<file path="src/rtl/br_exec_unit.sv">
// Branch/jump execution unit: resolves branch/JAL/JALR outcomes in E and holds
// the link result in W until the CDB arbiter grants it; mispredicts raise a redirect.
module br_exec_unit #(
    parameter int unsigned XLEN      = 32,
    parameter int unsigned PREG_BITS = 6,
    parameter int unsigned ROB_BITS  = 5
) (
    input  logic                 clk,
    input  logic                 rst,
    input  logic                 flush,
    input  logic                 in_valid,
    output logic                 br_is_ready,
    input  logic [2:0]           in_funct3,
    input  logic                 in_is_jal,
    input  logic                 in_is_jalr,
    input  logic [XLEN-1:0]      in_pc,
    input  logic [XLEN-1:0]      in_rs1_v,
    input  logic [XLEN-1:0]      in_rs2_v,
    input  logic [XLEN-1:0]      in_imm,
    input  logic [PREG_BITS-1:0] in_pd,
    input  logic [ROB_BITS-1:0]  in_rob_idx,
    input  logic                 in_pred_taken,
    input  logic [XLEN-1:0]      in_pred_target,
    output logic                 cdb_req,
    input  logic                 cdb_grant,
    output logic                 cdb_valid,
    output logic [PREG_BITS-1:0] cdb_pd,
    output logic [ROB_BITS-1:0]  cdb_rob_idx,
    output logic [XLEN-1:0]      cdb_data,
    output logic                 redirect_valid,
    output logic [XLEN-1:0]      redirect_pc,
    output logic [ROB_BITS-1:0]  redirect_rob_idx,
    output logic [31:0]          mispred_cnt
);

    localparam logic [2:0] F3_EQ  = 3'b000;
    localparam logic [2:0] F3_NE  = 3'b001;
    localparam logic [2:0] F3_LT  = 3'b100;
    localparam logic [2:0] F3_GE  = 3'b101;
    localparam logic [2:0] F3_LTU = 3'b110;
    localparam logic [2:0] F3_GEU = 3'b111;

    // E stage: operands captured from the reservation station
    logic                 e_valid;
    logic [2:0]           e_funct3;
    logic                 e_is_jal;
    logic                 e_is_jalr;
    logic [XLEN-1:0]      e_pc;
    logic [XLEN-1:0]      e_rs1_v;
    logic [XLEN-1:0]      e_rs2_v;
    logic [XLEN-1:0]      e_imm;
    logic [PREG_BITS-1:0] e_pd;
    logic [ROB_BITS-1:0]  e_rob_idx;
    logic                 e_pred_taken;
    logic [XLEN-1:0]      e_pred_target;

    // W stage: resolved result waiting for a CDB grant
    logic                 w_valid;
    logic [PREG_BITS-1:0] w_pd;
    logic [ROB_BITS-1:0]  w_rob_idx;
    logic [XLEN-1:0]      w_data;
    logic                 w_mispred;
    logic [XLEN-1:0]      w_next_pc;

    // Resolve results (combinational from E)
    logic                 e_jump;
    logic                 e_taken;
    logic [XLEN-1:0]      e_base;
    logic [XLEN-1:0]      e_target;
    logic [XLEN-1:0]      e_pc4;
    logic [XLEN-1:0]      e_link;
    logic [PREG_BITS-1:0] e_pd_res;
    logic [XLEN-1:0]      e_next_pc;
    logic                 e_mispred;

    logic e_adv;
    logic accept;

    always_comb begin
        e_jump    = e_is_jal | e_is_jalr;
        e_taken   = 1'b0;
        case (e_funct3)
            F3_EQ:   e_taken = (e_rs1_v == e_rs2_v);
            F3_NE:   e_taken = (e_rs1_v != e_rs2_v);
            F3_LT:   e_taken = ($signed(e_rs1_v) <  $signed(e_rs2_v));
            F3_GE:   e_taken = ($signed(e_rs1_v) >= $signed(e_rs2_v));
            F3_LTU:  e_taken = (e_rs1_v <  e_rs2_v);
            F3_GEU:  e_taken = (e_rs1_v >= e_rs2_v);
            default: e_taken = 1'b0;
        endcase
        if (e_jump) begin
            e_taken = 1'b1;
        end

        // JALR adds to rs1 and clears bit 0; JAL and branches are PC-relative
        e_base   = e_is_jalr ? e_rs1_v : e_pc;
        e_target = e_base + e_imm;
        if (e_is_jalr) begin
            e_target[0] = 1'b0;
        end

        e_pc4     = e_pc + XLEN'(4);
        e_link    = e_jump ? e_pc4 : '0;
        e_pd_res  = e_jump ? e_pd : '0;
        e_next_pc = e_taken ? e_target : e_pc4;
        e_mispred = (e_taken != e_pred_taken) | (e_taken & (e_target != e_pred_target));
    end

    assign cdb_req     = w_valid;
    assign e_adv       = ~w_valid | (cdb_req & cdb_grant);
    assign br_is_ready = ~e_valid | e_adv;
    assign accept      = in_valid & br_is_ready & ~flush;

    assign cdb_valid        = cdb_req & cdb_grant & ~flush;
    assign cdb_pd           = w_pd;
    assign cdb_rob_idx      = w_rob_idx;
    assign cdb_data         = w_data;
    assign redirect_valid   = cdb_valid & w_mispred;
    assign redirect_pc      = w_next_pc;
    assign redirect_rob_idx = w_rob_idx;

    // E stage register
    always_ff @(posedge clk or negedge rst) begin
        if (!rst) begin
            e_valid       <= 1'b0;
            e_funct3      <= '0;
            e_is_jal      <= 1'b0;
            e_is_jalr     <= 1'b0;
            e_pc          <= '0;
            e_rs1_v       <= '0;
            e_rs2_v       <= '0;
            e_imm         <= '0;
            e_pd          <= '0;
            e_rob_idx     <= '0;
            e_pred_taken  <= 1'b0;
            e_pred_target <= '0;
        end else if (flush) begin
            e_valid <= 1'b0;
        end else if (accept) begin
            e_valid       <= 1'b1;
            e_funct3      <= in_funct3;
            e_is_jal      <= in_is_jal;
            e_is_jalr     <= in_is_jalr;
            e_pc          <= in_pc;
            e_rs1_v       <= in_rs1_v;
            e_rs2_v       <= in_rs2_v;
            e_imm         <= in_imm;
            e_pd          <= in_pd;
            e_rob_idx     <= in_rob_idx;
            e_pred_taken  <= in_pred_taken;
            e_pred_target <= in_pred_target;
        end else if (e_valid && e_adv) begin
            e_valid <= 1'b0;
        end
    end

    // W stage register: reloads from E on advance, otherwise clears on grant
    always_ff @(posedge clk or negedge rst) begin
        if (!rst) begin
            w_valid   <= 1'b0;
            w_pd      <= '0;
            w_rob_idx <= '0;
            w_data    <= '0;
            w_mispred <= 1'b0;
            w_next_pc <= '0;
        end else if (flush) begin
            w_valid <= 1'b0;
        end else if (e_valid && e_adv) begin
            w_valid   <= 1'b1;
            w_pd      <= e_pd_res;
            w_rob_idx <= e_rob_idx;
            w_data    <= e_link;
            w_mispred <= e_mispred;
            w_next_pc <= e_next_pc;
        end else if (cdb_req && cdb_grant) begin
            w_valid <= 1'b0;
        end
    end

    // Saturating mispredict counter; survives flush
    always_ff @(posedge clk or negedge rst) begin
        if (!rst) begin
            mispred_cnt <= '0;
        end else if (redirect_valid && (mispred_cnt != 32'hFFFF_FFFF)) begin
            mispred_cnt <= mispred_cnt + 32'd1;
        end
    end

endmodule

</file>
<file path="config.mk">
export PLATFORM = ihp-sg13g2
export DESIGN_NAME = br_exec_unit
export DESIGN_NICKNAME = d
export VERILOG_FILES = /design/src/rtl/br_exec_unit.sv
export SDC_FILE = /design/constraint.sdc
export NUM_CORES = 1
export LEC_CHECK = 0
export BUFFER_PORTS_ARGS = -buffer_cell sg13g2_buf_2
export CAP_MARGIN = 20
export CORE_ASPECT_RATIO = 1.75
export CORE_MARGIN = 22
export CORE_UTILIZATION = 40
export DETAILED_ROUTE_END_ITERATION = 16
export GPL_TIMING_DRIVEN = 0
export PLACE_DENSITY = 0.7
export SYNTH_ARGS = -nofsm -noshare
export SYNTH_HDL_FRONTEND = slang
export SYNTH_SLANG_ARGS = --single-unit
</file>
<file path="constraint.sdc">
create_clock -name clk -period 2.45 [get_ports clk]
set_input_delay 0.735 -clock clk [delete_from_list [all_inputs] [get_ports clk]]
set_output_delay 0.735 -clock clk [all_outputs]
set_load 0.03 [all_outputs]
</file>
* After elaboration in Yosys (flattened, before gate mapping)
Cells that the tools add are included.
Word-level totals: input port bits 182, register bits after elaboration 287
Operators by class: reductions and logical operators 8, equality and inequality tests 10, multiplexer cells 13, add/sub/neg operators 3, $lt $le $gt $ge 4, bitwise gates (word level) 13
Operators by type and width (count):
- two-way mux 32 bit | 3
- greater-or-equal comparator 32 bit | 2
- < comparator 32 bit | 2
- inequality test 32 bit | 2
- adder 32 x 1 -> 32 bit (second input constant) | 1
- adder 32 x 3 -> 32 bit (second input constant) | 1
- adder 32 bit | 1
- equality test 32 bit | 1
- inequality test 32 bit (second input constant) | 1
- equality test 3 bit (second input constant) | 4
- two-way mux 1 bit | 8
- AND 1 bit | 6
- two-way mux 6 bit | 1
- one-hot mux 1 bit (6 select lines) | 1
- nonzero test 3 bit | 2
- OR 1 bit | 4
- AND reduction 2 bit | 2
- equality test 3 x 1 -> 1 bit (second input constant) | 1
- logical AND 1 bit | 3
- logical NOT 3 bit | 1
- NOT 1 bit | 3
- inequality test 1 bit | 1

* Depth between registers and ports, before layout
Gate-level depths: netlist of the first run.
depth in word-level cells 7, depth in mapped cells 20, gate-level depth less buffers 13

* Worst setup path before layout of the first run
OpenSTA, ideal clock, no wires.
path kind input -> register, from input flush, to register mispred_cnt[25], arrival time 2.674 ns, setup time 0.126 ns, buffers on the path 6, cell stages on the path 15, setup slack -0.351 ns, cell sequence buf_1 -> nor2_1 -> and2_1 -> buf_1 -> and2_1 -> buf_1 -> nor2b_1 -> buf_1 -> nor2b_1 -> buf_1 -> and4_1 -> buf_1 -> nand3_1 -> nor2_1 -> xor2_1
Between the ends: word-level cells in the longest chain between the ends 4
RTL lines:
- start: declaration | RTL line 10 | input logic flush,
- NOT 1 bit (no line)
- AND 1 bit | RTL line 114 | assign cdb_valid = cdb_req & cdb_grant & ~flush;
- net cdb_valid | RTL line 26 | output logic cdb_valid,
- AND 1 bit | RTL line 118 | assign redirect_valid = cdb_valid & w_mispred;
- net redirect_valid | RTL line 30 | output logic redirect_valid,
- logical AND 1 bit | RTL line 184 | end else if (redirect_valid && (mispred_cnt != 32'hFFFF_FFFF)) begin
- end signal: assignment | RTL line 185 | mispred_cnt <= mispred_cnt + 32'd1;
- end: declaration | RTL line 33 | output logic [31:0] mispred_cnt
The timed path passes the listed nets, and every way through them passes these cells. A chain may end at the register's enable or synchronous reset.

* Worst setup path after layout of the first run
from register e_is_jalr, to register w_mispred
Between the ends: word-level cells in the longest chain between the ends 6, elaborated cells on any way between the ends 9, classes of those cells 1 x add/sub; 2 x eq/ne; 3 x mux; 3 x bitwise
RTL lines:
- start: declaration | RTL line 47 | logic e_is_jalr;
- start signal: assignment | RTL line 143 | e_is_jalr <= in_is_jalr;
- two-way mux 32 bit | RTL line 96 | e_base = e_is_jalr ? e_rs1_v : e_pc;
- adder 32 bit | RTL line 97 | e_target = e_base + e_imm;
- two-way mux 1 bit | RTL line 98 | if (e_is_jalr) begin
- inequality test 32 bit | RTL line 106 | e_mispred = (e_taken != e_pred_taken) | (e_taken & (e_target != e_pred_target));
- AND 1 bit | RTL line 106
- OR 1 bit * | RTL line 106
- end signal: assignment | RTL line 173 | w_mispred <= e_mispred;
- end: declaration | RTL line 62 | logic w_mispred;
Mark *: on every way between the ends. The rest lies on a longest branch, timed or not.

==> results of run 1 <==
-- registers in the layout, summed over array words and instances, names as in the netlist, 5 cells and up --
signal	count
cdb_data	32
cdb_pd	6
cdb_rob_idx	5
e_imm	32
e_pc	32
e_pd	6
e_pred_target	32
e_rob_idx	5
e_rs1_v	32
e_rs2_v	32
mispred_cnt	32
redirect_pc	32
-- routing by layer --
layer	up-vias	part of all wire	GRT usage	wire (µm)
Metal1	7763	-	-	-
Metal2	7351	0.50	0.266	44500
Metal3	780	0.41	0.157	37000
Metal4	15	0.087	0.0185	7760
Metal5	-	0.0013	0	117
-- report_power, final --
| part | internal, W | switching (W) |
|---|---|---|
| Combinational | 0.00276 | 0.00329 |
| Sequential | 0.00745 | 0.000345 |
| Clock | 0.00291 | 0.00148 |
| Total | 0.0131 | 0.00512 |
-- cell type report --
class / instances / area (µm²)
multi-input combinational: 1284 / 15500
buffer: 198 / 1980
clock inverter: 1 / 5.44
sequential: 287 / 14100
fill: 4330 / 38100
inverter: 65 / 354
clock buffer: 49 / 2220
timing repair buffer: 570 / 5430
-- how the worst min path moves through the flow --
stage | end | slack, ns | cells after the start
floorplan | cdb_pd[0] | 0.27 | 2
global placement | cdb_data[21] | 0.27 | 2
detailed placement | redirect_pc[3] | 0.28 | 2
CTS | redirect_pc[3] | 0.28 | 2
global route | cdb_data[13] | 0.30 | 2
finish | cdb_data[4] | 0.28 | 2
-- critical path, cell delays in order (launching register included) --
cell and delay (ns):
dfrbpq_2 0.22, buf_16 0.10, buf_8 0.07, mux2_2 0.17, buf_8 0.08, xnor2_1 0.12, buf_1 0.11, buf_1 0.07
buf_1 0.08, buf_1 0.07, buf_1 0.07, buf_1 0.06, buf_1 0.06, buf_1 0.07, buf_1 0.07, buf_1 0.07
buf_1 0.07, buf_1 0.09, xnor2_1 0.16, xnor2_1 0.14, nand4_1 0.19, or4_1 0.32, nor4_2 0.14, and4_1 0.20
a21oi_2 0.06
-- stage by stage --
stage / utilization / setup TNS [ns] / total power, W / setup slack, ns
6_report: 0.510 / -3.44 / 0.0182 / -0.539
5_1_grt: 0.510 / -7.37 / 0.0189 / -0.678
3_5_place_dp: 0.450 / -85.44 / 0.0130 / -1.89
2_1_floorplan: - / 0 / 0.0113 / 0.000372
3_3_place_gp: 0.441 / -574.21 / 0.0129 / -2.14
4_1_cts: 0.498 / -3.38 / 0.0179 / -0.562
-- repair_timing --
action                     in CTS  in global routing
gates resized for setup       111                 77
setup buffers                 122                 55
pin swaps                      78                 84
setup endpoints to repair      71                 53
-- placed cells by master, fill, tap and decap left out, drive strengths merged, types with 43 or more instances in the layout --
master / instances
inv: 66
nand2b: 50
dfrbpq: 287
o21ai: 131
a21oi: 64
nor2b: 49
mux2: 252
xor2: 49
nand3: 69
nor2: 78
nand2: 151
buf: 817
and2: 43
xnor2: 94
-- cell families after synthesis --
family | synth area share
DFF | 0.447
and+or+nand+nor | 0.185
muxes | 0.147
xor gates and xnor gates | 0.0660
AOI/OAI and AO/OA | 0.0816
buffers and inverters | 0.0740
==> summary.txt, run 1 <==
Run status
  • Status: complete, but fails checks
  • Violations in the final reports: setup timing

Synthesis
  • Most repeated cell in the gate-level netlist after synthesis: dfrbpq_1
  • Top cells by count, synth: dfrbpq_1 (287), mux2_1 (251), buf_1 (183)
  • Post-synthesis average cell area: 16.8 µm²
  • Cell type with the highest aggregate area in the netlist: dfrbpq_1
  • Instance count of the mapped netlist: 1869
  • Post-Synthesis Net Count: 2051
  • Cell types with the largest area share after synthesis: dfrbpq_1 (45%), mux2_1 (14%), xnor2_1 (4.3%)
  • Area fraction of the dominant cell type after synthesis: 0.447
  • Post-Syn Area: 31500 µm²
  • Register bit count reported by yosys: 287
  • Dominant synthesized flop cell: dfrbpq_1
  • Cell variety after synth: 38
  • Portion of the post-synthesis area used by sequential elements: 0.447
  • Yosys Warn Count: 1

Global routing
  • Number of antenna violations at the first check in global routing: 0
  • Total track usage: 0.107
  • Global-route wire length before repair: 124000 µm
  • Via count of the first global-routing pass: 15.4k
  • Gr ovfl total: 0
  • Pin count of the biggest net entering global routing: 9

Worst setup path
  • Data arrival, critical path: 3.15 ns
  • Destination of the critical timing path: w_mispred
  • Required time reported for the critical path endpoint: 2.61 ns
  • Reg2reg end: w_mispred
  • Top fanout value on the critical path: 5
  • Critical path startpoint category: flop
  • Reg2Reg Launch Point: e_is_jalr
  • Critical path launch point: e_is_jalr
  • CP endpoint kind: flop
  • Critical path class: flop to flop
  • Setup slack, reg-to-reg: -0.54 ns
  • Depth of the most critical reg-to-reg path: 24

Drt
  • Via density per instance: 6.48
  • DRC violations left: 0
  • Pre-antenna DRT Iters: 5
  • Aggregate routed wire length: 89400 µm
  • Post-route antenna net violation count: 0
  • Total via count after detailed routing: 15.9k
  • Average wire per standard cell: 36.4 µm
  • Iteration-0 DRC count of the detailed router: 1262

STA
  • Upper clock frequency limit: 335 MHz
  • Worst Tran Pin Value: 0.568 ns
  • Final count of hold timing violations: 0
  • Minimum setup slack in the final design: -0.539 ns
  • Final hold slack: 0.280 ns
  • Pins over their fanout limit: 0
  • Pins Over Slew Limit: 0
  • RSZ-0062 raised after global routing: true
  • Time the final worst path needs with I/O delays and setup: 2.99 ns
  • Endpoints failing setup: 15
  • Worst-case headroom to the max-slew limit: 0.773
  • Share of the clock period used by the worst path: 1.22
  • Largest clock skew in the final design: 0.00846 ns

Placed design
  • Dpl cell area: 34900 µm²
  • Buffers on Ports: 296
  • Placed Instances: 2265
  • Detailed Place HPWL: 72100 µm
  • Weighted congestion reported at the end of routability-driven placement: 0.561

Layout
  • Final standard cell area without fillers: 39600 µm²
  • Number of standard cells in the layout, taps in and fillers out: 2454
  • Diode insertion count for antenna repair: 0
  • Net total in the final layout: 2633
  • Area added between synthesis and finish: 25.7%
  • Fraction of layout instances using a drive strength above 1: 0.228

Die
  • Starting utilization of the core area: 0.405
  • Well tap count: 0
  • Die Width: 256 µm
  • Boundary Pins: 298
  • Die height: 415 µm
  • Num rows: 97
  • Core area: 77600 µm²
  • Area of the die: 106000 µm²

Clocking
  • Root buffer cell: buf_16
  • TritonCTS clock tree: built
  • Number of clock sinks: 287
  • Clock latency at the later pin of the worst-skew pair: 0.28 ns
  • Num CTS Buffers: 45
  • H-tree levels: 3
  • Clock transition at the registers of the reported paths: 0.03 ns
  • Quantity of hold-fixing buffers added after cts: 0
  • Number of buffers on the longest clock path: 3

Pwr
  • Leakage power of the design: 2680 nW
  • Areal power density over the cells: 461 nW/µm²
  • Largest voltage drop on the vdd net: 5.86 mV

Flow run
  • Number of max-cap violations: 0

Hold path
  • Startpoint of the most critical hold path: cdb_data[4]
  • Worst min-delay path class: flop to flop
Power figures use the tool's default switching activity.
==> inputs of run 2 (changes only) <==
- CORE_ASPECT_RATIO: 1.75 -> 1.4
==> run 2 against run 1 <==
The run still ends with setup timing unresolved; cell area fell by 0.92%; global-route usage fell by 0.26 points; power fell by 0.62%; register-to-register slack improved by 0.09 ns; sequential power barely moved; highest routed layer unchanged.
==> summary.txt, run 2 (synthesis gave the netlist of run 1 again) <==
Run status
  • Status: complete, but fails checks
  • Violations in the final reports: setup timing

Worst setup path
  • Reg2reg end: w_mispred
  • Data arrival, critical path: 3.06 ns (-0.09 ns)
  • Critical path startpoint category: flop
  • Slowest cell on the critical path: or4_1
  • Required time reported for the critical path endpoint: 2.60 ns (about the same)
  • Cell family contributing the most delay on the critical path: simple AND/OR/NAND/NOR gates
  • CP endpoint kind: flop
  • CP Cell Sequence: buf_16, mux2_2, buf_8, xnor2_1, buf_1, or3_1, buf_1, or4_1, o21ai_1, buf_2, nor3_2, mux2_1, mux2_1, nand4_1, or4_1, nor4_2, and4_1, a21oi_2
  • Buf/Inv on CP: 5 (-10)
  • Setup slack, reg-to-reg: -0.45 ns (+0.09 ns)
  • Depth of the most critical reg-to-reg path: 18 (-25%)
  • Critical path class: flop to flop
  • Reg2Reg Launch Point: e_is_jalr
  • Slowest cell delay on critical path: 0.31 ns (about the same)
  • Top fanout value on the critical path: 7 (+2)

STA
  • Worst-case headroom to the max-slew limit: 0.785 (+0.0117)
  • Final count of hold timing violations: 0 (unchanged)
  • Time the final worst path needs with I/O delays and setup: 2.90 ns (-0.0855 ns)
  • Pins Over Slew Limit: 0 (unchanged)
  • Minimum setup slack in the final design: -0.454 ns (+0.0855 ns)
  • Endpoints failing setup: 14 (-1)
  • Largest clock skew in the final design: 0.00806 ns (-0.000406 ns)
  • Upper clock frequency limit: 344 MHz (+2.9%)
  • Share of the clock period used by the worst path: 1.19 (-0.0349)
  • Pins over their fanout limit: 0 (unchanged)
  • Final hold slack: 0.281 ns (+0.000797 ns)
  • RSZ-0062 raised after global routing: true
  • Worst Tran Pin Value: 0.539 ns (-0.0293 ns)

Clocking
  • Num CTS Buffers: 45 (unchanged)
  • Clock transition at the registers of the reported paths: 0.03 ns (about the same)
  • Number of clock sinks: 287 (unchanged)
  • H-tree levels: 3 (unchanged)
  • Number of buffers on the longest clock path: 3 (unchanged)
  • Root buffer cell: buf_16
  • TritonCTS clock tree: built
  • Clock latency at the later pin of the worst-skew pair: 0.28 ns (about the same)

Layout
  • Most common cell after layout, fill and taps aside: buf_1
  • Fraction of layout instances using a drive strength above 1: 0.219 (-0.00919)
  • Net total in the final layout: 2631 (-0.076%)
  • Diode insertion count for antenna repair: 0 (unchanged)
  • Commonest cells after routing, fill and taps aside: buf_1 (373), buf_2 (350), dfrbpq_1 (273), mux2_1 (245), nand2_1 (143)
  • Post-layout util: 0.504 (-0.00602)
  • Fill cells: 4368 (+0.88%)
  • Area added between synthesis and finish: 24.5%

Drt
  • Post-route antenna net violation count: 0 (unchanged)
  • Via density per instance: 6.40 (-1.2%)
  • Average wire per standard cell: 35.5 µm (-2.5%)
  • DRC violations left: 0 (unchanged)
  • Pre-antenna DRT Iters: 7 (+2)
  • Iteration-0 DRC count of the detailed router: 963 (-24%)
  • Total via count after detailed routing: 15.7k (-1.3%)
  • Aggregate routed wire length: 87100 µm (-2.6%)

Pwr
  • Net switching component of the power: 0.00509 W (-0.61%)
  • Leakage power of the design: 2700 nW (+1.0%)
  • Fraction of power spent switching nets: 0.281 (about the same)
  • Clk pwr share: 0.242 (about the same)
  • Largest voltage drop on the vdd net: 6.92 mV (+18%)
  • Sequential Power Share: 0.431 (+0.004)
  • Part of the total power dissipated in combinational logic: 0.328 (-0.004)
  • Areal power density over the cells: 462 nW/µm² (+0.30%)
  • Internal Power: 0.0130 W (-0.63%)

Die
  • Die Width: 281 µm (+9.8%)
  • Num rows: 87 (-10%)
  • Die height: 376 µm (-9.4%)
  • Boundary Pins: 298 (unchanged)
  • Well tap count: 0 (unchanged)
  • Starting utilization of the core area: 0.404 (-0.00108)
  • Core area: 77800 µm² (+0.27%)
  • Area of the die: 106000 µm² (-0.59%)

Placed design
  • Buffers on Ports: 296 (unchanged)
  • Weighted congestion reported at the end of routability-driven placement: 0.574 (+2.2%)
  • Post-Place Worst Slack: -1.75 ns (+0.140 ns)
  • Detailed Place HPWL: 70000 µm (-2.9%)

Hold path
  • Startpoint of the most critical hold path: redirect_pc[7]
  • Worst hold path stage count: 2 (unchanged)
  • Worst min-delay path endpoint: redirect_pc[7]
  • Worst min-delay path class: flop to flop

Global routing
  • Global-route wire length before repair: 123000 µm (-0.81%)
  • Number of antenna violations at the first check in global routing: 0 (unchanged)
  • Gr ovfl total: 0 (unchanged)
  • Total track usage: 0.104 (-0.00255)
  • Via count of the first global-routing pass: 15.6k (+1.6%)
  • Pin count of the biggest net entering global routing: 9 (unchanged)

Flow run
  • Number of max-cap violations: 0 (unchanged)
-- run 2: cell types whose count changed in the layout (fill, tap and decap cells not counted), moves of 4 or more --
cell,change
buf_4,-9
dfrbpq_2,+4
buf_16,-6
buf_1,+13
dfrbpq_1,-4
-- run 2: final cells by class --
cell class                      count  area, µm²  share of cell area
Timing Repair Buffer              569       5170               0.132
Sequential cell                   287      14100               0.359
Clock buffer                       49       2220              0.0567
Inverter                           65        354             0.00903
Multi-Input combinational cell   1284      15400               0.393
Clock inverter                      1       5.44            0.000139
Buffer                            197       1930              0.0492
-- run 2: per-layer routing --
layer / track usage / wire, µm / vias up
Metal1: - / - / 7743
Metal2: 0.246 / 41100 / 7284
Metal3: 0.169 / 39600 / 658
Metal4: 0.0119 / 6230 / 20
Metal5: 0 / 161 / -
-- run 2: repair_timing --
action	CTS	global route
resized for setup	87	78
setup buffers	143	55
pin swaps	57	90
gates cloned	0	0
hold buffers	0	0
endpoints found under the setup margin	71	67
-- run 2: worst max path at each step --
| stage | cells after the start | from | slack, ns | to |
|---|---|---|---|---|
| floorplan | 19 | e_is_jalr | 0.0004 | w_mispred |
| global placement | 1 | rst | -2.11 | e_pred_target[13] |
| detailed placement | 22 | e_is_jalr | -1.75 | w_mispred |
| CTS | 19 | e_is_jalr | -0.43 | w_mispred |
| global route | 20 | e_is_jalr | -0.57 | w_mispred |
| finish | 18 | e_is_jalr | -0.45 | w_mispred |
-- run 2: per-stage QoR --
stage | setup TNS, ns | power [W] | cell area (µm²) | std cells
2_1_floorplan | 0 | 0.0113 | 31500 | 1869
6_report | -2.81 | 0.0181 | 39200 | 2452
4_1_cts | -2.51 | 0.0179 | 38700 | 2441
3_3_place_gp | -570.42 | 0.0129 | 34200 | 2165
5_1_grt | -6.65 | 0.0189 | 39200 | 2452
3_5_place_dp | -74.31 | 0.0130 | 34900 | 2265
-- run 2: worst reg2reg max path, stage by stage (launching register included) --
cell,delay [ns]
dfrbpq_2,0.21
buf_16,0.09
mux2_2,0.18
buf_8,0.09
xnor2_1,0.19
buf_1,0.12
or3_1,0.15
buf_1,0.11
or4_1,0.23
o21ai_1,0.10
buf_2,0.15
nor3_2,0.05
mux2_1,0.15
mux2_1,0.12
nand4_1,0.14
or4_1,0.31
nor4_2,0.16
and4_1,0.18
a21oi_2,0.06
-- run 2: power groups by stage --
stage          combinational (W)  sequential [W]  clock [W]
2_1_floorplan            0.00321         0.00811          0
3_3_place_gp             0.00506         0.00783          0
3_5_place_dp             0.00525         0.00779          0
4_1_cts                  0.00575         0.00776    0.00440
5_1_grt                  0.00641         0.00787    0.00458
6_report                 0.00594         0.00780    0.00438
